Note: the PDK is modified. The flow below ran on ASAP7 with modified .lib files, in which the cells' delays, pin capacitances and power were randomly rescaled. The results are therefore not those of the original ASAP7. The other PDK files (.lef, .gds, wire RC) are unchanged.

File: src/rtl/iir_coeff_ctrl_pkg.sv
// Shared constants for the IIR coefficient controller: coefficient slot order, unity value, FSM codes.
// Latency: n/a (constants and a pure helper function only).
// Backpressure: n/a.
package iir_coeff_ctrl_pkg;

  // Per-section coefficient slot order as streamed over cfg_data.
  localparam int COEFF_B0 = 0;
  localparam int COEFF_B1 = 1;
  localparam int COEFF_B2 = 2;
  localparam int COEFF_A0 = 3;
  localparam int COEFF_A1 = 4;
  localparam int COEFF_A2 = 5;

  // s16.15 value closest to 1.0; b0 = a0 = unity makes a section a pass-through.
  localparam logic [15:0] COEFF_UNITY = 16'h7FFF;

  // Controller states.
  localparam logic [1:0] ST_IDLE      = 2'd0;
  localparam logic [1:0] ST_LOAD      = 2'd1;
  localparam logic [1:0] ST_WAIT_SWAP = 2'd2;

  // True for the slots that hold unity in the pass-through bank.
  function automatic logic is_unity_idx(input int idx);
    return (idx == COEFF_B0) || (idx == COEFF_A0);
  endfunction

endpackage

File: src/rtl/iir_coeff_ctrl_if.sv
// Coefficient configuration port: load request, word stream with ready, done pulse, sticky error.
// Latency: n/a (wires only).
// Backpressure: cfg_ready gates cfg_valid; words offered while cfg_ready is low are not taken.
interface iir_coeff_ctrl_if #(
  parameter int DATA_WIDTH = 16
);
  logic                  cfg_start;
  logic                  cfg_valid;
  logic [DATA_WIDTH-1:0] cfg_data;
  logic                  cfg_ready;
  logic                  cfg_done;
  logic                  cfg_err;

  // Host side that streams coefficients in.
  modport master (
    output cfg_start, cfg_valid, cfg_data,
    input  cfg_ready, cfg_done, cfg_err
  );

  // Controller side.
  modport slave (
    input  cfg_start, cfg_valid, cfg_data,
    output cfg_ready, cfg_done, cfg_err
  );
endinterface

File: src/rtl/iir_sample_tick.sv
// Free-running modulo-DECIM counter producing the filter's sample boundary strobe.
// Latency: first strobe DECIM-1 edges after reset release, then every DECIM clocks.
// Backpressure: none; never stalls.
module iir_sample_tick #(
  parameter int DECIM = 3
) (
  input  logic clk,
  input  logic rst_n,
  output logic sample_en
);
  localparam int CNT_W = $clog2(DECIM);
  localparam logic [CNT_W-1:0] CNT_LAST = CNT_W'(DECIM - 1);

  logic [CNT_W-1:0] count_q, count_d;
  logic             en_q, en_d;

  // Next count wraps at DECIM-1; strobe is registered so it is high while count == DECIM-1.
  always_comb begin
    count_d = (count_q == CNT_LAST) ? '0 : count_q + CNT_W'(1);
    en_d    = (count_d == CNT_LAST);
  end

  // Counter and strobe registers.
  always_ff @(posedge clk or negedge rst_n) begin
    if (!rst_n) begin
      count_q <= '0;
      en_q    <= 1'b0;
    end else begin
      count_q <= count_d;
      en_q    <= en_d;
    end
  end

  assign sample_en = en_q;

endmodule

File: src/rtl/iir_coeff_ctrl.sv
// Loads biquad coefficients into a shadow bank and swaps it into the active bank on a sample boundary.
// Latency: one word per clock; swap 1..DECIM clocks after the last word, cfg_done the cycle after the swap.
// Backpressure: cfg_ready high only while loading; words outside a load raise the sticky cfg_err.
module iir_coeff_ctrl
  import iir_coeff_ctrl_pkg::*;
#(
  parameter int DATA_WIDTH     = 16,
  parameter int NUM_SECTIONS   = 3,
  parameter int COEFFS_PER_SEC = 6,
  parameter int DECIM          = 3
) (
  input  logic                                              clk,
  input  logic                                              rst_n,
  iir_coeff_ctrl_if.slave                                   cfg,
  output logic                                              sample_en,
  output logic [NUM_SECTIONS*COEFFS_PER_SEC*DATA_WIDTH-1:0] coeff_active
);
  localparam int NUM_COEFFS = NUM_SECTIONS * COEFFS_PER_SEC;
  localparam int BANK_W     = NUM_COEFFS * DATA_WIDTH;
  localparam int IDX_W      = $clog2(NUM_COEFFS);
  localparam logic [IDX_W-1:0] LAST_IDX = IDX_W'(NUM_COEFFS - 1);

  // Every section passes its input straight through: b0 = a0 = unity, rest zero.
  function automatic logic [BANK_W-1:0] pass_through_bank();
    logic [BANK_W-1:0] bank;
    bank = '0;
    for (int k = 0; k < NUM_COEFFS; k++) begin
      if (is_unity_idx(k % COEFFS_PER_SEC)) begin
        bank[k*DATA_WIDTH +: DATA_WIDTH] = DATA_WIDTH'(COEFF_UNITY);
      end
    end
    return bank;
  endfunction

  localparam logic [BANK_W-1:0] ACTIVE_RST = pass_through_bank();

  logic [1:0]        state_q,  state_d;
  logic [IDX_W-1:0]  idx_q,    idx_d;
  logic [BANK_W-1:0] shadow_q, shadow_d;
  logic [BANK_W-1:0] active_q, active_d;
  logic              ready_q,  ready_d;
  logic              done_q,   done_d;
  logic              err_q,    err_d;

  iir_sample_tick #(
    .DECIM (DECIM)
  ) u_tick (
    .clk       (clk),
    .rst_n     (rst_n),
    .sample_en (sample_en)
  );

  // Load/swap sequencing; shadow only reaches active on a sample_en cycle in WAIT_SWAP.
  always_comb begin
    state_d  = state_q;
    idx_d    = idx_q;
    shadow_d = shadow_q;
    active_d = active_q;
    err_d    = err_q;
    done_d   = 1'b0;
    case (state_q)
      ST_IDLE: begin
        if (cfg.cfg_start) begin
          // A word presented alongside start is dropped; the load begins next cycle.
          state_d = ST_LOAD;
          idx_d   = '0;
          err_d   = 1'b0;
        end else if (cfg.cfg_valid) begin
          err_d = 1'b1;
        end
      end
      ST_LOAD: begin
        if (cfg.cfg_start) begin
          // Restart: earlier shadow words stay until overwritten by the new stream.
          idx_d = '0;
        end else if (cfg.cfg_valid) begin
          shadow_d[idx_q*DATA_WIDTH +: DATA_WIDTH] = cfg.cfg_data;
          if (idx_q == LAST_IDX) begin
            state_d = ST_WAIT_SWAP;
            idx_d   = '0;
          end else begin
            idx_d = idx_q + IDX_W'(1);
          end
        end
      end
      ST_WAIT_SWAP: begin
        if (cfg.cfg_start || cfg.cfg_valid) begin
          err_d = 1'b1;
        end
        if (sample_en) begin
          active_d = shadow_q;
          state_d  = ST_IDLE;
          done_d   = 1'b1;
        end
      end
      default: begin
        state_d = ST_IDLE;
        idx_d   = '0;
      end
    endcase
    ready_d = (state_d == ST_LOAD);
  end

  // State, banks and registered outputs.
  always_ff @(posedge clk or negedge rst_n) begin
    if (!rst_n) begin
      state_q  <= ST_IDLE;
      idx_q    <= '0;
      shadow_q <= '0;
      active_q <= ACTIVE_RST;
      ready_q  <= 1'b0;
      done_q   <= 1'b0;
      err_q    <= 1'b0;
    end else begin
      state_q  <= state_d;
      idx_q    <= idx_d;
      shadow_q <= shadow_d;
      active_q <= active_d;
      ready_q  <= ready_d;
      done_q   <= done_d;
      err_q    <= err_d;
    end
  end

  assign cfg.cfg_ready = ready_q;
  assign cfg.cfg_done  = done_q;
  assign cfg.cfg_err   = err_q;
  assign coeff_active  = active_q;

endmodule

File: src/flat_wrapper.sv
// flat-port wrapper written by rule: the top's interface ports become plain ports
module iir_coeff_ctrl_flat import iir_coeff_ctrl_pkg::*;
#(
  parameter int DATA_WIDTH     = 16,
  parameter int NUM_SECTIONS   = 3,
  parameter int COEFFS_PER_SEC = 6,
  parameter int DECIM          = 3
)
  (clk, rst_n, sample_en, coeff_active, cfg_cfg_start, cfg_cfg_valid, cfg_cfg_data, cfg_cfg_ready, cfg_cfg_done, cfg_cfg_err);
  iir_coeff_ctrl_if #(.DATA_WIDTH(DATA_WIDTH)) cfg_i ();
  input  logic clk;
  input  logic rst_n;
  output logic sample_en;
  output logic [NUM_SECTIONS*COEFFS_PER_SEC*DATA_WIDTH-1:0] coeff_active;
  input wire logic [$bits(cfg_i.cfg_start)-1:0] cfg_cfg_start;
  input wire logic [$bits(cfg_i.cfg_valid)-1:0] cfg_cfg_valid;
  input wire logic [$bits(cfg_i.cfg_data)-1:0] cfg_cfg_data;
  output wire logic [$bits(cfg_i.cfg_ready)-1:0] cfg_cfg_ready;
  output wire logic [$bits(cfg_i.cfg_done)-1:0] cfg_cfg_done;
  output wire logic [$bits(cfg_i.cfg_err)-1:0] cfg_cfg_err;
  assign cfg_i.cfg_start = cfg_cfg_start;
  assign cfg_i.cfg_valid = cfg_cfg_valid;
  assign cfg_i.cfg_data = cfg_cfg_data;
  assign cfg_cfg_ready = cfg_i.cfg_ready;
  assign cfg_cfg_done = cfg_i.cfg_done;
  assign cfg_cfg_err = cfg_i.cfg_err;
  iir_coeff_ctrl #(.DATA_WIDTH(DATA_WIDTH), .NUM_SECTIONS(NUM_SECTIONS), .COEFFS_PER_SEC(COEFFS_PER_SEC), .DECIM(DECIM)) u_core (.clk(clk), .rst_n(rst_n), .cfg(cfg_i), .sample_en(sample_en), .coeff_active(coeff_active));
endmodule
File: config.mk
export PLATFORM = asap7
export DESIGN_NAME = iir_coeff_ctrl_flat
export DESIGN_NICKNAME = d
export VERILOG_FILES = /design/src/rtl/iir_coeff_ctrl_pkg.sv /design/src/rtl/iir_coeff_ctrl_if.sv /design/src/rtl/iir_sample_tick.sv /design/src/rtl/iir_coeff_ctrl.sv /design/src/flat_wrapper.sv
export SDC_FILE = /design/constraint.sdc
export NUM_CORES = 1
export LEC_CHECK = 0
export ABC_AREA = 0
export BUFFER_PORTS_ARGS = -buffer_cell BUFx2_ASAP7_75t_R
export CELL_PAD_IN_SITES_DETAIL_PLACEMENT = 0
export CELL_PAD_IN_SITES_GLOBAL_PLACEMENT = 1
export CORE_UTILIZATION = 40
export CORNER = TC
export CTS_CLUSTER_SIZE = 14
export DETAILED_ROUTE_END_ITERATION = 10
export GPL_TIMING_DRIVEN = 0
export PLACE_DENSITY = 0.81
export SLEW_MARGIN = 40
export SYNTH_ARGS = -nofsm -noshare
export SYNTH_HDL_FRONTEND = slang
export SYNTH_SLANG_ARGS = --single-unit
export TC_NLDM_LIB_FILES = /design/modified/asap7sc7p5t_AO_RVT_TT_nldm_211120.lib /design/modified/asap7sc7p5t_INVBUF_RVT_TT_nldm_220122.lib /design/modified/asap7sc7p5t_OA_RVT_TT_nldm_211120.lib /design/modified/asap7sc7p5t_SIMPLE_RVT_TT_nldm_211120.lib /design/modified/asap7sc7p5t_SEQ_RVT_TT_nldm_220123.lib
File: constraint.sdc
# times in ps, capacitances in fF
create_clock -name clk -period 510 [get_ports clk]
set_input_delay 25.5 -clock clk [delete_from_list [all_inputs] [get_ports clk]]
set_output_delay 25.5 -clock clk [all_outputs]
set_load 5 [all_outputs]
File: asap7_excerpts/config.mk
# From asap7/config.mk (excerpt)
# A value set with ?= is a default, which the design's own settings replace.
export DONT_USE_CELLS          = *x1p*_ASAP7* *xp*_ASAP7*
export DONT_USE_CELLS          += SDF* ICG*
export IO_PLACER_H             ?= M4
export IO_PLACER_V             ?= M5
export PLACE_DENSITY ?= 0.60
export MIN_ROUTING_LAYER       ?= M2
export MIN_CLK_ROUTING_LAYER   ?= M4
export MAX_ROUTING_LAYER       ?= M7
File: asap7_excerpts/tech.lef
# From asap7/lef/asap7_tech_1x_201209.lef (excerpt)
LAYER M1
  TYPE ROUTING ;
  DIRECTION VERTICAL ;
  PITCH 0.036 ;
  WIDTH 0.018 ;
END M1
LAYER M2
  TYPE ROUTING ;
  DIRECTION HORIZONTAL ;
  WIDTH 0.018 ;
  PITCH 0.045 0.036 ;
END M2
LAYER M3
  TYPE ROUTING ;
  DIRECTION VERTICAL ;
  PITCH 0.036 ;
  WIDTH 0.018 ;
END M3
LAYER M4
  TYPE ROUTING ;
  DIRECTION HORIZONTAL ;
  PITCH 0.048 ;
  WIDTH 0.024 ;
END M4
LAYER M5
  TYPE ROUTING ;
  DIRECTION VERTICAL ;
  PITCH 0.048 ;
  WIDTH 0.024 ;
END M5
LAYER M6
  TYPE ROUTING ;
  DIRECTION HORIZONTAL ;
  PITCH 0.064 ;
  WIDTH 0.032 ;
END M6
LAYER M7
  TYPE ROUTING ;
  DIRECTION VERTICAL ;
  PITCH 0.064 ;
  WIDTH 0.032 ;
  TYPE ROUTING ;
  DIRECTION VERTICAL ;
END M7
# From asap7/lef/asap7sc7p5t_28_R_1x_220121a.lef (excerpt)
SITE asap7sc7p5t
  CLASS CORE ;
  SIZE 0.054 BY 0.270 ;
END asap7sc7p5t
File: asap7_excerpts/setRC.tcl
# From asap7/setRC.tcl (excerpt)
# kohm/um and fF/um, for estimates until the routed wires are extracted.
set_layer_rc -layer M2 -resistance 4.62311E-02 -capacitance 1.84542E-01
set_layer_rc -layer M3 -resistance 3.63251E-02 -capacitance 1.53955E-01
set_layer_rc -layer M4 -resistance 2.03083E-02 -capacitance 1.89434E-01
set_layer_rc -layer M5 -resistance 1.93005E-02 -capacitance 1.71593E-01
set_layer_rc -layer M6 -resistance 1.18619E-02 -capacitance 1.76146E-01
set_layer_rc -layer M7 -resistance 1.25311E-02 -capacitance 1.47030E-01
set_wire_rc -signal -resistance 3.23151E-02 -capacitance 1.73323E-01
set_wire_rc -clock -resistance 5.13971E-02 -capacitance 1.44549E-01
File: asap7_excerpts/modified/cells.lib
/* modified .lib (not the original values) */
/* An excerpt, not the whole library; the values are the modified ones that the flow read. It holds,
   for a selection of cell families, the type with the most instances after synthesis (run 1). Some
   cells of the worst setup path after layout (run 1) are included. Delay tables are given for some
   arcs of that path, cut to the rows and columns near its slews and loads. Where several tables fit
   an arc's edges, the slowest sets its delay; tables that set no delay on this path are left out.
   Further tables are examples, with their first few index points only. Units and nominal
   conditions, the same in each file, are given once. Everything else is left out. */
/* /design/modified/asap7sc7p5t_AO_RVT_TT_nldm_211120.lib (modified) */
library (asap7sc7p5t_AO_RVT_TT_nldm_211120) {
  delay_model : table_lookup;
  capacitive_load_unit (1,ff);
  leakage_power_unit : "1pW";
  time_unit : "1ps";
  voltage_unit : "1V";
  nom_voltage : 0.7;
  lu_table_template (delay_template_7x7_x1) {
    variable_1 : input_net_transition;
    variable_2 : total_output_net_capacitance;
  }
  cell (AO21x1_ASAP7_75t_R) {
    area : 0.08748;
    leakage_power () {
      value : 115.266;
    }
    pin (Y) {
      direction : output;
      function : "(A1 * A2) + (B)";
      timing () {
        related_pin : "A1";
        timing_sense : positive_unate;
        timing_type : combinational;
        cell_rise (delay_template_7x7_x1) {
          index_1 ("5, 10, 20");
          index_2 ("0.72, 1.44, 2.88");
          values ( \
            "17.6699, 21.1381, 27.4401", \
            "18.844, 22.3105, 28.6067", \
            "21.0007, 24.4709, 30.7799" \
          );
        }
      }
    }
    pin (A1) {
      direction : input;
      capacitance : 0.472621;
    }
    pin (A2) {
      direction : input;
      capacitance : 0.484517;
    }
    pin (B) {
      direction : input;
      capacitance : 0.485126;
    }
  }
}
/* /design/modified/asap7sc7p5t_INVBUF_RVT_TT_nldm_220122.lib (modified) */
library (asap7sc7p5t_INVBUF_RVT_TT_nldm_211120) {
  lu_table_template (delay_template_7x7_x1) {
    variable_1 : input_net_transition;
    variable_2 : total_output_net_capacitance;
  }
  cell (BUFx2_ASAP7_75t_R) {
    area : 0.0729;
    leakage_power () {
      value : 173.261;
    }
    pin (Y) {
      direction : output;
      function : "A";
      timing () {
        related_pin : "A";
        timing_sense : positive_unate;
        timing_type : combinational;
        cell_fall (delay_template_7x7_x1) {
          index_1 ("40, 80");
          index_2 ("5.76, 11.52, 23.04");
          values ( \
            "65.0256, 81.3513, 112.895", \
            "80.8093, 97.3113, 129.129" \
          );
        }
      }
    }
    pin (A) {
      direction : input;
      capacitance : 0.571679;
    }
  }
  cell (INVx1_ASAP7_75t_R) {
    area : 0.04374;
    leakage_power () {
      value : 38.3691;
    }
    pin (Y) {
      direction : output;
      function : "!A";
      timing () {
        related_pin : "A";
        timing_sense : negative_unate;
        timing_type : combinational;
        cell_fall (delay_template_7x7_x1) {
          index_1 ("40, 80");
          index_2 ("2.88, 5.76");
          values ( \
            "29.9915, 42.7598", \
            "40.4999, 57.5138" \
          );
        }
      }
    }
    pin (A) {
      direction : input;
      capacitance : 0.51454;
    }
  }
}
/* /design/modified/asap7sc7p5t_OA_RVT_TT_nldm_211120.lib (modified) */
library (asap7sc7p5t_OA_RVT_TT_nldm_211120) {
  lu_table_template (delay_template_7x7_x1) {
    variable_1 : input_net_transition;
    variable_2 : total_output_net_capacitance;
  }
  power_lut_template (power_template_7x7_x1) {
    variable_1 : input_transition_time;
    variable_2 : total_output_net_capacitance;
  }
  cell (OA21x2_ASAP7_75t_R) {
    area : 0.10206;
    leakage_power () {
      value : 229.39;
    }
    pin (Y) {
      direction : output;
      function : "(A1 * B) + (A2 * B)";
      timing () {
        related_pin : "B";
        timing_sense : positive_unate;
        timing_type : combinational;
        when : "(A1 * !A2)";
        cell_rise (delay_template_7x7_x1) {
          index_1 ("20, 40");
          index_2 ("1.44, 2.88");
          values ( \
            "39.6149, 45.3769", \
            "45.9935, 51.8255" \
          );
        }
      }
      internal_power () {
        related_pin : "B";
        when : "(!A1 * A2)";
        rise_power (power_template_7x7_x1) {
          index_1 ("5, 10");
          index_2 ("1.44, 2.88, 5.76");
          values ( \
            "0.152752, 0.160134, 0.167623", \
            "0.149496, 0.156655, 0.164336" \
          );
        }
      }
    }
    pin (A1) {
      direction : input;
      capacitance : 0.52695;
    }
    pin (A2) {
      direction : input;
      capacitance : 0.555646;
    }
    pin (B) {
      direction : input;
      capacitance : 0.544021;
    }
  }
}
/* /design/modified/asap7sc7p5t_SIMPLE_RVT_TT_nldm_211120.lib (modified) */
library (asap7sc7p5t_SIMPLE_RVT_TT_nldm_211120) {
  lu_table_template (delay_template_7x7_x1) {
    variable_1 : input_net_transition;
    variable_2 : total_output_net_capacitance;
  }
  power_lut_template (power_template_7x7_x1) {
    variable_1 : input_transition_time;
    variable_2 : total_output_net_capacitance;
  }
  cell (AND3x1_ASAP7_75t_R) {
    area : 0.08748;
    leakage_power () {
      value : 144.087;
    }
    pin (Y) {
      direction : output;
      function : "(A * B * C)";
      timing () {
        related_pin : "B";
        timing_sense : positive_unate;
        timing_type : combinational;
        cell_fall (delay_template_7x7_x1) {
          index_1 ("40, 80");
          index_2 ("0.72, 1.44");
          values ( \
            "27.602, 30.6864", \
            "35.3253, 38.5808" \
          );
        }
      }
    }
    pin (A) {
      direction : input;
      capacitance : 0.536677;
    }
    pin (B) {
      direction : input;
      capacitance : 0.503244;
    }
    pin (C) {
      direction : input;
      capacitance : 0.502584;
    }
  }
  cell (NAND2x1_ASAP7_75t_R) {
    area : 0.08748;
    leakage_power () {
      value : 75.7255;
    }
    pin (Y) {
      direction : output;
      function : "(!A) + (!B)";
      timing () {
        related_pin : "B";
        timing_sense : negative_unate;
        timing_type : combinational;
        cell_rise (delay_template_7x7_x1) {
          index_1 ("40, 80, 160, 320");
          index_2 ("0.72, 1.44, 2.88");
          values ( \
            "21.1533, 26.7896, 35.5646", \
            "28.7417, 36.5288, 48.4163", \
            "39.8605, 50.3268, 66.6667", \
            "56.5507, 70.1729, 92.8494" \
          );
        }
      }
      internal_power () {
        related_pin : "B";
        rise_power (power_template_7x7_x1) {
          index_1 ("5, 10, 20");
          index_2 ("0.72, 1.44");
          values ( \
            "0.174506, 0.181447", \
            "0.16764, 0.173079", \
            "0.160849, 0.164987" \
          );
        }
      }
    }
    pin (A) {
      direction : input;
      capacitance : 0.980281;
    }
    pin (B) {
      direction : input;
      capacitance : 0.980428;
    }
  }
  cell (NOR2x1_ASAP7_75t_R) {
    area : 0.08748;
    leakage_power () {
      value : 91.9103;
    }
    pin (Y) {
      direction : output;
      function : "(!A * !B)";
      timing () {
        related_pin : "A";
        timing_sense : negative_unate;
        timing_type : combinational;
        cell_rise (delay_template_7x7_x1) {
          index_1 ("5, 10");
          index_2 ("0.72, 1.44");
          values ( \
            "14.9088, 19.4157", \
            "17.3242, 21.8666" \
          );
        }
      }
    }
    pin (A) {
      direction : input;
      capacitance : 1.08147;
    }
    pin (B) {
      direction : input;
      capacitance : 1.09855;
    }
  }
  cell (OR3x1_ASAP7_75t_R) {
    area : 0.08748;
    leakage_power () {
      value : 78.0413;
    }
    pin (Y) {
      direction : output;
      function : "(A) + (B) + (C)";
      timing () {
        related_pin : "A";
        timing_sense : positive_unate;
        timing_type : combinational;
        cell_rise (delay_template_7x7_x1) {
          index_1 ("5, 10");
          index_2 ("0.72, 1.44");
          values ( \
            "14.7682, 18.1652", \
            "16.6282, 20.0187" \
          );
        }
      }
    }
    pin (A) {
      direction : input;
      capacitance : 0.561934;
    }
    pin (B) {
      direction : input;
      capacitance : 0.525409;
    }
    pin (C) {
      direction : input;
      capacitance : 0.525681;
    }
  }
  cell (TIEHIx1_ASAP7_75t_R) {
    area : 0.04374;
    leakage_power () {
      value : 1.21003;
    }
    pin (H) {
      direction : output;
      function : "1";
    }
  }
  cell (XNOR2x2_ASAP7_75t_R) {
    area : 0.16038;
    leakage_power () {
      value : 177.403;
    }
    pin (Y) {
      direction : output;
      function : "(A * B) + (!A * !B)";
      timing () {
        related_pin : "A";
        timing_sense : positive_unate;
        timing_type : combinational;
        when : "B";
        cell_rise (delay_template_7x7_x1) {
          index_1 ("5, 10, 20");
          index_2 ("1.44, 2.88, 5.76");
          values ( \
            "25.2488, 29.5099, 36.8276", \
            "26.5801, 30.8406, 38.1598", \
            "29.1722, 33.4186, 40.7105" \
          );
        }
      }
    }
    pin (A) {
      direction : input;
      capacitance : 0.797577;
    }
    pin (B) {
      direction : input;
      capacitance : 0.771085;
    }
  }
}
/* /design/modified/asap7sc7p5t_SEQ_RVT_TT_nldm_220123.lib (modified) */
library (asap7sc7p5t_SEQ_RVT_TT_nldm_220123) {
  lu_table_template (delay_template_7x7) {
    variable_1 : input_net_transition;
    variable_2 : total_output_net_capacitance;
  }
  power_lut_template (passive_power_template_7x1) {
    variable_1 : input_transition_time;
  }
  cell (DFFASRHQNx1_ASAP7_75t_R) {
    area : 0.37908;
    leakage_power () {
      value : 372.236;
    }
    pin (QN) {
      direction : output;
      function : "IQN";
      timing () {
        related_pin : "CLK";
        timing_sense : non_unate;
        timing_type : rising_edge;
        cell_rise (delay_template_7x7) {
          index_1 ("10, 20, 40");
          index_2 ("1.44, 2.88");
          values ( \
            "100.678, 115.444", \
            "106.513, 121.262", \
            "116.137, 130.906" \
          );
        }
      }
    }
    pin (CLK) {
      direction : input;
      capacitance : 0.421238;
      internal_power () {
        when : "(!D * !RESETN * !SETN * !QN)";
        rise_power (passive_power_template_7x1) {
          index_1 ("5, 10, 20");
          values ( \
            "0.221622, 0.21921, 0.215159" \
          );
        }
      }
    }
    pin (D) {
      direction : input;
      capacitance : 0.511128;
    }
    pin (RESETN) {
      direction : input;
      capacitance : 0.673209;
    }
    pin (SETN) {
      direction : input;
      capacitance : 0.9823;
    }
    ff (IQN,IQNN) {
      clear : "!SETN";
      clocked_on : "CLK";
      next_state : "!D";
      preset : "!RESETN";
    }
  }
}
Results with the modified .lib:
Cells and area after synthesis (run 1), for the excerpt's cell types.
Instances and area: DFFASRHQNx1 (number 587, area of all instances 222.520 µm²); INVx1 (number 483, area of all instances 21.126 µm²); OA21x2 (number 381, area of all instances 38.885 µm²); NAND2x1 (number 299, area of all instances 26.157 µm²); AO21x1 (number 205, area of all instances 17.933 µm²); BUFx2 (number 140, area of all instances 10.206 µm²); AND3x1 (number 135, area of all instances 11.810 µm²); OR3x1 (number 23, area of all instances 2.012 µm²); NOR2x1 (number 21, area of all instances 1.837 µm²); XNOR2x2 (number 2, area of all instances 0.321 µm²); TIEHIx1 (number 1, area of all instances 0.044 µm²); types not in the excerpt (18) (number 197, area of all instances 21.622 µm²); total (number 2474, area of all instances 374.473 µm²).

Slew, load and delay along the final worst setup path (run 1). Loads are pin plus wire capacitance. Wire resistance can move a delay away from a plain table lookup.

Path kind: register to register. Clock arrival at the launching flip-flop: 180.5 ps.

Arcs: DFFASRHQNx1 (timing arc CLK -> QN, edges rise -> rise, input wire delay 0.0 ps, input slew 24.0 ps, load capacitance 2.37 fF, cell delay 117.9 ps, arrival at the output 298.4 ps); INVx1 (timing arc A -> Y, edges rise -> fall, input wire delay 0.1 ps, input slew 60.6 ps, load capacitance 3.55 fF, cell delay 38.8 ps, arrival at the output 337.3 ps); AND3x1 (timing arc B -> Y, edges fall -> fall, input wire delay 0.2 ps, input slew 46.5 ps, load capacitance 0.69 fF, cell delay 28.7 ps, arrival at the output 366.3 ps); BUFx3 (timing arc A -> Y, edges fall -> fall, input wire delay 0.0 ps, input slew 11.6 ps, load capacitance 8.08 fF, cell delay 45.9 ps, arrival at the output 412.1 ps); BUFx3 (timing arc A -> Y, edges fall -> fall, input wire delay 1.1 ps, input slew 39.9 ps, load capacitance 14.53 fF, cell delay 72.8 ps, arrival at the output 486.0 ps); BUFx2 (timing arc A -> Y, edges fall -> fall, input wire delay 3.9 ps, input slew 68.0 ps, load capacitance 11.92 fF, cell delay 91.5 ps, arrival at the output 581.5 ps); NAND2x1 (timing arc B -> Y, edges fall -> rise, input wire delay 4.1 ps, input slew 82.3 ps, load capacitance 0.81 fF, cell delay 30.0 ps, arrival at the output 615.5 ps); OA21x2 (timing arc B -> Y, edges rise -> rise, input wire delay 0.1 ps, input slew 31.8 ps, load capacitance 0.75 fF, cell delay 40.6 ps, arrival at the output 656.2 ps).

Data arrival time: 656.3 ps. Data required time: 650.8 ps. Path slack: -5.5 ps.

Results with the modified .lib:
==> results.py, run 1 <==
metrics = {
    "logic_synthesis": {
        "synthTopCellsByArea": "DFFASRHQNx1 (59%), OA21x2 (10%), NAND2x1 (7.0%), INVx1 (5.6%), AO21x1 (4.8%)",
        "yosysTopAreaCellShare_pct": 59.42,
        "ys_ff_latch": 587,
        "synth_top_area_cell": "DFFASRHQNx1",
        "synth.distinct_cells": 29,
        "yosys_warnings": 1,
        "ys_seq_area_share_pct": 59.42,
        "synth.avg_cell_area_sq_um": 0.1514,
        "syn_inst": 2474,
        "synth_area_sq_um": 374.5,
    },
    "sta": {
        "max_slew.worst_pin.slew_ps": 156.9,
        "rsz0062_at_grt": "yes",
        "period_share_pct": 101.1,
        "fin_worst_skew_ps": 17.09,
        "period_needed_ps": 515.5,
        "max_freq_mhz": 1940,
        "hold_violations": 0,
        "setup_tns_ps": -62.69,
        "setup_viol": 19,
        "final.setup.worst_slack_ps": -5.454,
        "relSlewSlack_pct": 50.96,
        "slew_viol_final": 0,
    },
    "critical_path": {
        "r2r_end": "u_core.coeff_active[9]",
        "path_max_fanout": 10,
        "r2r_start": "u_core.state_q[1]",
        "end_kind": "flop",
        "r2r_cells": 7,
        "cp-start-kind": "flop",
        "cp.arrival_ps": 656,
        "rrSetupSlack_ps": -5,
        "critical_path_class": "reg2reg",
        "critPathRequiredTime_ps": 651,
    },
    "finish": {
        "nNetsFinal": 3534,
        "diodes": 0,
        "n_fill_cell": 4960,
        "fin_cells": 3798,
        "drive_above_1_share_pct": 29.39,
        "stdcell_area_sq_um": 460.9,
        "seqCellArea_sq_um": 222.5,
        "mostFrequentLayoutCells": "DFFASRHQNx1 (587), TIEHIx1 (587), INVx1 (484), BUFx2 (459), OA21x2 (381)",
        "syn_to_final_growth_pct": 23.08,
        "multi_input_area_sq_um": 118.3,
    },
    "floorplan": {
        "io_pins": 312,
        "initial_utilization_pct": 40.16,
        "die_area_sq_um": 1063,
        "rows": 113,
        "die_height_microns": 32.60,
        "die_w_microns": 32.60,
        "core_area_sq_um": 932.5,
    },
    "route": {
        "wl_per_cell_microns": 2.716,
        "firstDrtPassIters": 4,
        "antenna_left": 0,
        "drt-initial-drc-count": 593,
        "wirelength_mm": 10.32,
        "vias": 26510,
        "viasPerCell": 6.980,
        "drc_errors": 0,
    },
    "pwr": {
        "p_per_area_nw_per_um2": 4775,
        "peakVddDrop_mv": 2.846,
        "switchingPower_uw": 735.6,
        "swShare_pct": 33.42,
        "power_frac_comb_pct": 15.8,
        "seqPwrFrac_pct": 39.3,
        "clockPowerShare_pct": 44.9,
        "power_leakage_nw": 438.1,
        "p_int_mw": 1.465,
    },
    "clock_tree": {
        "clock_latency_ps": 183,
        "cts_made_buffers": 47,
        "clkTransAtPathRegs_ps": 24,
        "cts.sinks": 587,
        "cts_root_buf": "BUFx8",
        "cts_tree": "done",
        "htreeDepth": 2,
        "cts_buffer_depth": 3,
    },
    "global_routing": {
        "grt_max_degree": 42,
        "grt_pass1_wl_mm": 14.80,
        "grt_use_total_pct": 11.47,
        "grt_pass1_vias": 22910,
        "grt_overflow": 0,
    },
    "status": {
        "status": "complete, but fails checks",
        "failed_checks": "setup timing",
    },
    "place": {
        "place_inst": 3670,
        "io_buffer_count": 310,
        "placed_area_sq_um": 437.4,
        "gp_congestion": 0.5756,
        "dp_hpwl_mm": 7.290,
    },
    "min_path": {
        "worstHoldStart": "cfg_cfg_data[0]",
        "hold_path_end": "u_core.shadow_q[128]",
        "hp-class": "in2reg",
        "hold_depth": 5,
    },
    "flow_run": {
        "cap_violations": 0,
    },
}
## worst max-delay path by stage
stage / cells past startpoint / slack (ps) / end / start
6_report: 7 / -5 / u_core.coeff_active[9] / u_core.state_q[1]
5_1_grt: 7 / -18 / u_core.coeff_active[30] / u_core.state_q[1]
4_1_cts: 6 / 0.3 / u_core.shadow_q[232] / u_core.idx_q[3]
3_5_place_dp: 6 / -33 / u_core.coeff_active[160] / u_core.state_q[1]
3_3_place_gp: 1 / -2426 / u_core.coeff_active[199] / rst_n
2_1_floorplan: 6 / 58 / u_core.shadow_q[202] / u_core.state_q[0]
## power groups by stage
stage	registers, mW	logic (mW)	clock network [mW]
2_1_floorplan	0.882	0.227	0
5_1_grt	0.869	0.366	1.04
6_report	0.865	0.348	0.988
3_5_place_dp	0.888	0.334	0
4_1_cts	0.865	0.345	0.992
3_3_place_gp	0.903	0.319	0
## worst max-delay path, stage by stage, from the launching register on
cell	delay, ps
DFFASRHQNx1	118
INVx1	39
AND3x1	29
BUFx3	46
BUFx3	73
BUFx2	92
NAND2x1	30
OA21x2	41
## synthesized netlist by cell type (all sizes together)
master / count
AND2: 6
AND3: 135
AND4: 36
AND5: 4
AO21: 205
AO22: 1
AO32: 5
AOI21: 81
AOI211: 1
BUF: 165
DFFASRHQN: 587
INV: 486
NAND2: 299
NOR2: 22
NOR3: 1
OA21: 381
OAI21: 13
OR2: 10
OR3: 23
OR4: 6
OR5: 4
TIEHI: 1
XNOR2: 2
## metrics by stage
| step | worst slack (ps) | power, mW | hold WS (ps) | utilization (%) |
|---|---|---|---|---|
| after floorplan | 57.59 | 1.109 | -20.64 | - |
| after global placement | -2426 | 1.221 | 61.87 | 46.21 |
| after detailed placement | -32.77 | 1.222 | 30.03 | 46.90 |
| after CTS | 0.2662 | 2.202 | 1.783 | 49.16 |
| after global routing | -17.95 | 2.273 | 2.487 | 49.42 |
| final | -5.454 | 2.201 | 12.94 | 49.42 |
## per-layer routing
metal,up-vias,part of all wire [%],global-route usage [%],routed length [microns]
M4,259,12,3.771,1250
M5,2,2.6,2.170,272
M1,9228,-,-,-
M3,1784,48,22.97,4999
M7,-,0,0,0
M2,15240,37,27.57,3793
M6,0,0,0,0
## state kept, by name (all words and copies together) (netlist names)
name and count:
u_core.cfg.cfg_done 1, u_core.cfg.cfg_err 1, u_core.idx_q 5, u_core.coeff_active 288, u_core.u_tick.count_q 2, u_core.state_q 2
u_core.shadow_q 288
## cells by family (layout without fill, tap and decap cells)
group,count (synthesis),in the layout,share of synthesized area [%]
simple gates,546,546,13.02
compound gates,687,687,18.34
buf+inv,651,1106,9.126
flops,587,587,59.42
xor+xnor,2,2,0.08566
other cells,1,587,0.01168
## what timing repair did
item / 4_1_cts / 5_1_grt
endpoints found under the setup margin: 267 / 421
hold endpoints to repair: 491 / 24
pin swaps: 1 / 3
cloned: 0 / 0
gates resized for setup: 33 / 81
setup buffers: 1 / 2
hold buffers: 74 / 2
## final cells by class
class / instances / area share, %
tie: 587 / 5.571
clock inverter: 1 / 0.009490
multi-input combinational: 1235 / 25.67
inverter: 486 / 4.625
timing repair buffer: 405 / 7.542
clock buffer: 49 / 3.252
sequential: 587 / 48.28
tap: 283 / 1.791
buffer: 165 / 3.255
Note: power is estimated with default switching activity, not from simulation.
==> run 2: changes to the inputs <==
--- a/config.mk
+++ b/config.mk
@@ -9,12 +9,12 @@
 export BUFFER_PORTS_ARGS = -buffer_cell BUFx2_ASAP7_75t_R
 export CELL_PAD_IN_SITES_DETAIL_PLACEMENT = 0
 export CELL_PAD_IN_SITES_GLOBAL_PLACEMENT = 1
-export CORE_UTILIZATION = 40
+export CORE_UTILIZATION = 45
 export CORNER = TC
 export CTS_CLUSTER_SIZE = 14
 export DETAILED_ROUTE_END_ITERATION = 10
 export GPL_TIMING_DRIVEN = 0
-export PLACE_DENSITY = 0.81
+export PLACE_DENSITY = 0.88
 export SLEW_MARGIN = 40
 export SYNTH_ARGS = -nofsm -noshare
 export SYNTH_HDL_FRONTEND = slang
Results with the modified .lib:
==> results.py, run 2 (synthesized netlist as in run 1, its figures left out) <==
metrics = {
    "pwr": {
        "power_leakage_nw": 437.0,
        "clockPowerShare_pct": 44.8,
        "peakVddDrop_mv": 2.718,
        "seqPwrFrac_pct": 39.4,
        "power_mw": 2.191,
        "swShare_pct": 33.14,
        "p_per_area_nw_per_um2": 4765,
        "power_frac_comb_pct": 15.8,
        "p_int_mw": 1.465,
        "switchingPower_uw": 726.2,
    },
    "global_routing": {
        "grt_pass1_vias": 22770,
        "grt_use_total_pct": 12.24,
        "grt_pass1_wl_mm": 14.26,
        "grt_overflow": 0,
        "grt_max_degree": 47,
    },
    "route": {
        "vias": 26630,
        "wl_per_cell_microns": 2.614,
        "drc_errors": 0,
        "wirelength_mm": 9.885,
        "drt-initial-drc-count": 670,
        "antenna_left": 0,
        "viasPerCell": 7.044,
        "firstDrtPassIters": 4,
    },
    "critical_path": {
        "path_depth": 7,
        "cp.arrival_ps": 653,
        "cp-start-kind": "flop",
        "cp.buffers_inverters": 4,
        "worst_path_largest_cell_delay_ps": 120,
        "crit_slowest_cell": "DFFASRHQNx1",
        "critPathRequiredTime_ps": 648,
        "critical_path_class": "reg2reg",
        "end_kind": "flop",
        "r2r_cells": 7,
        "path_cells": "INVx1, AND3x1, BUFx3, BUFx4f, BUFx6f, NAND2x1, OA21x2",
        "path_max_fanout": 10,
        "cp_top_family": "buffers and inverters",
    },
    "status": {
        "failed_checks": "setup timing",
        "status": "complete, but fails checks",
    },
    "sta": {
        "hold_violations": 0,
        "setup_tns_ps": -6.788,
        "period_needed_ps": 514.7,
        "max_freq_mhz": 1943,
        "fin_worst_skew_ps": 18.89,
        "slew_viol_final": 0,
        "final.setup.worst_slack_ps": -4.694,
        "setup_viol": 6,
        "rsz0062_at_grt": "yes",
        "period_share_pct": 100.9,
        "relSlewSlack_pct": 50.15,
        "max_slew.worst_pin.slew_ps": 159.5,
    },
    "finish": {
        "post-route-util_pct": 55.83,
        "stdcell_area_sq_um": 459.9,
        "syn_to_final_growth_pct": 22.80,
        "n_fill_cell": 4295,
        "drive_above_1_share_pct": 29.19,
        "diodes": 0,
        "mostFrequentLayoutCells": "DFFASRHQNx1 (587), TIEHIx1 (587), INVx1 (483), BUFx2 (462), OA21x2 (381)",
        "multi_input_area_sq_um": 117.9,
        "nNetsFinal": 3534,
        "seqCellArea_sq_um": 222.5,
    },
    "clock_tree": {
        "cts_root_buf": "BUFx8",
        "htreeDepth": 2,
        "cts_buffer_depth": 3,
        "cts_tree": "done",
        "clkTransAtPathRegs_ps": 24,
        "cts.sinks": 587,
        "clock_latency_ps": 181,
        "cts_made_buffers": 47,
    },
    "floorplan": {
        "initial_utilization_pct": 45.46,
        "core_area_sq_um": 823.7,
        "rows": 106,
        "die_area_sq_um": 951.5,
        "io_pins": 312,
        "die_w_microns": 30.85,
        "die_height_microns": 30.85,
    },
    "flow_run": {
        "cap_violations": 0,
    },
    "place": {
        "placed_area_sq_um": 437.1,
        "post-place-ws_ps": -45.92,
        "dp_hpwl_mm": 7.017,
        "io_buffer_count": 310,
        "gp_congestion": 0.5762,
    },
    "min_path": {
        "hp-class": "in2async",
    },
}
==> run 2: cell count changes in the layout (fill, tap and decap cells not counted), moves of 2 or more <==
cell | before | now
BUFx6f | 14 | 11
BUFx4f | 17 | 13
NAND2x2 | 9 | 3
BUFx24 | 8 | 12
BUFx2 | 459 | 462
NAND2x1 | 290 | 296
BUFx3 | 60 | 65
BUFx16f | 52 | 48
BUFx12f | 3 | 1
==> run 2: what timing repair did <==
action                                 4_1_cts  5_1_grt
pin swaps                                    1        1
setup endpoints to repair                  242      315
endpoints found under the hold margin      431        0
hold buffers                                76        0
setup buffers                                2        1
==> run 2: power groups by stage <==
stage / registers [mW] / logic [mW] / clock network (mW)
after floorplan: 0.882 / 0.227 / 0
after global placement: 0.902 / 0.316 / 0
after detailed placement: 0.888 / 0.332 / 0
after CTS: 0.865 / 0.344 / 0.986
after global routing: 0.868 / 0.363 / 1.03
final: 0.864 / 0.346 / 0.981
==> run 2: per-stage QoR <==
stage,hold WS [ps],cells
after detailed placement,59.74,3652
after global routing,6.568,3781
after CTS,1.535,3780
after floorplan,-20.64,3060
after global placement,59.63,3636
final,12.85,3781
==> run 2: layout make-up <==
cell class	count	area share (%)
tie cells	587	5.583
inverters	486	4.639
well taps	266	1.687
repair buffers	405	7.644
clock buffers	49	3.259
flip-flops and latches	587	48.39
clock inverters	1	0.009512
multi-input cells	1235	25.64
plain buffers	165	3.148
==> run 2: path summary, 6_finish.rpt <==
kind | slack [ps] | end | from
max reg2reg | -5 | u_core.coeff_active[127] | u_core.state_q[1]
min | 13 | u_core.shadow_q[10] | rst_n
min in group clk | 23 | u_core.shadow_q[212] | cfg_cfg_data[4]
max in group asynchronous | 74 | u_core.coeff_active[101] | rst_n
min reg2reg | 95 | u_core.shadow_q[249] | u_core.shadow_q[249]
max | -5 | u_core.coeff_active[127] | u_core.state_q[1]
==> run 2: worst register-to-register path: stages (launching register included) <==
cell and delay [ps]:
DFFASRHQNx1 120, INVx1 39, AND3x1 29, BUFx3 46
BUFx4f 77, BUFx6f 77, NAND2x1 38, OA21x2 47
==> run 2: per-layer routing <==
| layer | routed length, microns | vias to the layer above | global-route usage (%) |
|---|---|---|---|
| M7 | 1 | - | 0 |
| M6 | 0 | 2 | 0 |
| M5 | 324 | 2 | 2.546 |
| M4 | 1207 | 296 | 3.531 |
| M3 | 4828 | 2032 | 24.85 |
| M2 | 3522 | 15070 | 29.31 |
| M1 | - | 9228 | - |
==> run 3: changes to the inputs <==
--- a/config.mk
+++ b/config.mk
@@ -14,7 +14,8 @@
 export CTS_CLUSTER_SIZE = 14
 export DETAILED_ROUTE_END_ITERATION = 10
 export GPL_TIMING_DRIVEN = 0
-export PLACE_DENSITY = 0.88
+export PLACE_DENSITY_LB_ADDON = 0.08
+export REMOVE_ABC_BUFFERS = 1
 export SLEW_MARGIN = 40
 export SYNTH_ARGS = -nofsm -noshare
 export SYNTH_HDL_FRONTEND = slang
Results with the modified .lib:
==> results.py, run 3 (synthesized netlist as in run 1, its figures left out) <==
metrics = {
    "status": {
        "status": "complete, but fails checks",
        "failed_checks": "setup timing",
    },
    "global_routing": {
        "grt_pass1_wl_mm": 13.83,
        "grt_max_degree": 43,
        "grt_overflow": 0,
        "grt_pass1_vias": 23340,
        "grt_use_total_pct": 11.48,
    },
    "critical_path": {
        "cp_top_family": "buffers and inverters",
        "r2r_end": "u_core.shadow_q[238]",
        "cp.arrival_ps": 683,
        "critical_path.most_common_cell": "BUFx6f",
        "critical_path_class": "reg2reg",
        "r2r_start": "u_core.state_q[0]",
        "path_max_fanout": 7,
        "rrSetupSlack_ps": -35,
        "cp.buffers_inverters": 5,
        "critPathRequiredTime_ps": 649,
        "r2r_cells": 9,
        "path_depth": 9,
        "cp-start-kind": "flop",
        "crit_slowest_cell": "DFFASRHQNx1",
        "end_kind": "flop",
        "path_cells": "BUFx3, NOR2x2, AND4x2, BUFx6f, BUFx12f, NAND2x2, BUFx6f, BUFx6f, AOI21x1",
        "worst_path_largest_cell_delay_ps": 129,
    },
    "clock_tree": {
        "htreeDepth": 2,
        "clkTransAtPathRegs_ps": 24,
        "cts_tree": "done",
        "cts_made_buffers": 47,
        "cts_root_buf": "BUFx8",
        "clock_latency_ps": 182,
        "cts_buffer_depth": 3,
        "cts.sinks": 587,
    },
    "sta": {
        "period_needed_ps": 544.7,
        "hold_violations": 0,
        "setup_tns_ps": -700.9,
        "final.setup.worst_slack_ps": -34.66,
        "relSlewSlack_pct": 35.70,
        "fin_worst_skew_ps": 19.57,
        "period_share_pct": 106.8,
        "slew_viol_final": 0,
        "whs_ps": 13.45,
        "setup_viol": 73,
        "max_slew.worst_pin.slew_ps": 205.8,
        "max_freq_mhz": 1836,
        "rsz0062_at_grt": "yes",
    },
    "min_path": {
        "hp-class": "in2reg",
        "hold_path_end": "u_core.shadow_q[12]",
        "hold_depth": 5,
        "worstHoldStart": "cfg_cfg_data[12]",
    },
    "place": {
        "gp_congestion": 0.5542,
        "io_buffer_count": 311,
        "dp_hpwl_mm": 6.018,
        "place_inst": 3571,
        "placed_area_sq_um": 438.0,
    },
    "finish": {
        "fin_cells": 3797,
        "mostFrequentLayoutCells": "DFFASRHQNx1 (587), TIEHIx1 (587), INVx1 (479), OA21x2 (381), BUFx2 (381)",
        "stdcell_area_sq_um": 471.9,
        "post-route-util_pct": 57.29,
        "diodes": 0,
        "drive_above_1_share_pct": 30.22,
        "syn_to_final_growth_pct": 26.03,
        "nNetsFinal": 3550,
    },
    "pwr": {
        "swShare_pct": 33.05,
        "clockPowerShare_pct": 44.7,
        "p_per_area_nw_per_um2": 4662,
        "power_frac_comb_pct": 16.0,
        "switchingPower_uw": 727.0,
        "peakVddDrop_mv": 3.503,
        "power_leakage_nw": 481.3,
        "p_int_mw": 1.472,
        "seqPwrFrac_pct": 39.3,
    },
    "floorplan": {
        "die_height_microns": 30.85,
        "core_area_sq_um": 823.7,
        "initial_utilization_pct": 45.46,
        "die_w_microns": 30.85,
        "io_pins": 312,
        "die_area_sq_um": 951.5,
        "rows": 106,
    },
    "route": {
        "viasPerCell": 6.932,
        "vias": 26320,
        "firstDrtPassIters": 6,
        "drc_errors": 0,
        "antenna_left": 0,
        "drt-initial-drc-count": 653,
        "wl_per_cell_microns": 2.465,
        "wirelength_mm": 9.359,
    },
    "flow_run": {
        "cap_violations": 0,
    },
}
## run 3: cell count changes in the layout (fill, tap and decap cells not counted), moves of 5 or more
cell,previous run,this run
BUFx8,7,15
BUFx16f,48,63
BUFx2,462,381
BUFx6f,11,41
BUFx3,65,85
NAND2x2,3,8
BUFx12f,1,18
## run 3: final cells by class
class                           instances  area (sq um)
Clock buffer                           49         14.99
Clock inverter                          1       0.04374
Tie cell                              587         25.68
Tap cell                              266         7.757
Multi-Input combinational cell       1238         119.2
Sequential cell                       587         222.5
Timing Repair Buffer                  583         60.36
Fill cell                            4452         351.8
Inverter                              486         21.39
## run 3: metrics by stage
step	power (mW)	setup slack, ps
finish	2.200	-34.66
global route	2.274	-39.38
CTS	2.202	-13.70
detailed placement	1.219	-267.1
global placement	1.208	-3014
floorplan	1.099	-2378
## run 3: repair_timing
| action | 4_1_cts | 5_1_grt |
|---|---|---|
| pin swaps | 5 | 12 |
| setup buffers | 58 | 25 |
| endpoints found under the setup margin | 462 | 229 |
| gates cloned | 18 | 8 |
| endpoints found under the hold margin | 548 | 45 |
| hold buffers | 78 | 5 |
| resized for setup | 58 | 34 |
## run 3: power groups by stage
| stage | sequential, mW | clock, mW | combinational (mW) |
|---|---|---|---|
| floorplan | 0.883 | 0 | 0.216 |
| global placement | 0.904 | 0 | 0.304 |
| detailed placement | 0.889 | 0 | 0.330 |
| CTS | 0.864 | 0.990 | 0.348 |
| global route | 0.868 | 1.03 | 0.372 |
| finish | 0.864 | 0.983 | 0.353 |
## run 3: worst reg2reg max path: stages, from the launching register on
cell and delay [ps]:
DFFASRHQNx1 129, BUFx3 69, NOR2x2 38, AND4x2 60
BUFx6f 49, BUFx12f 47, NAND2x2 16, BUFx6f 46
BUFx6f 35, AOI21x1 14
## run 3: worst max path at each step
stage	endpoint	slack, ps	from
floorplan	u_core.cfg.cfg_done	-2378	u_core.state_q[1]
global placement	u_core.cfg.cfg_done	-3014	u_core.state_q[1]
detailed placement	u_core.coeff_active[229]	-267	u_core.state_q[1]
CTS	u_core.shadow_q[238]	-14	u_core.state_q[0]
global route	u_core.shadow_q[238]	-39	u_core.state_q[0]
finish	u_core.shadow_q[238]	-35	u_core.state_q[0]
## run 3: per-layer routing
metal | routed length, microns | track usage (%)
M2 | 3547 | 28.76
M4 | 1013 | 2.686
M3 | 4529 | 22.90
M7 | 4 | 0.04064
M6 | 0 | 0
M5 | 264 | 2.162
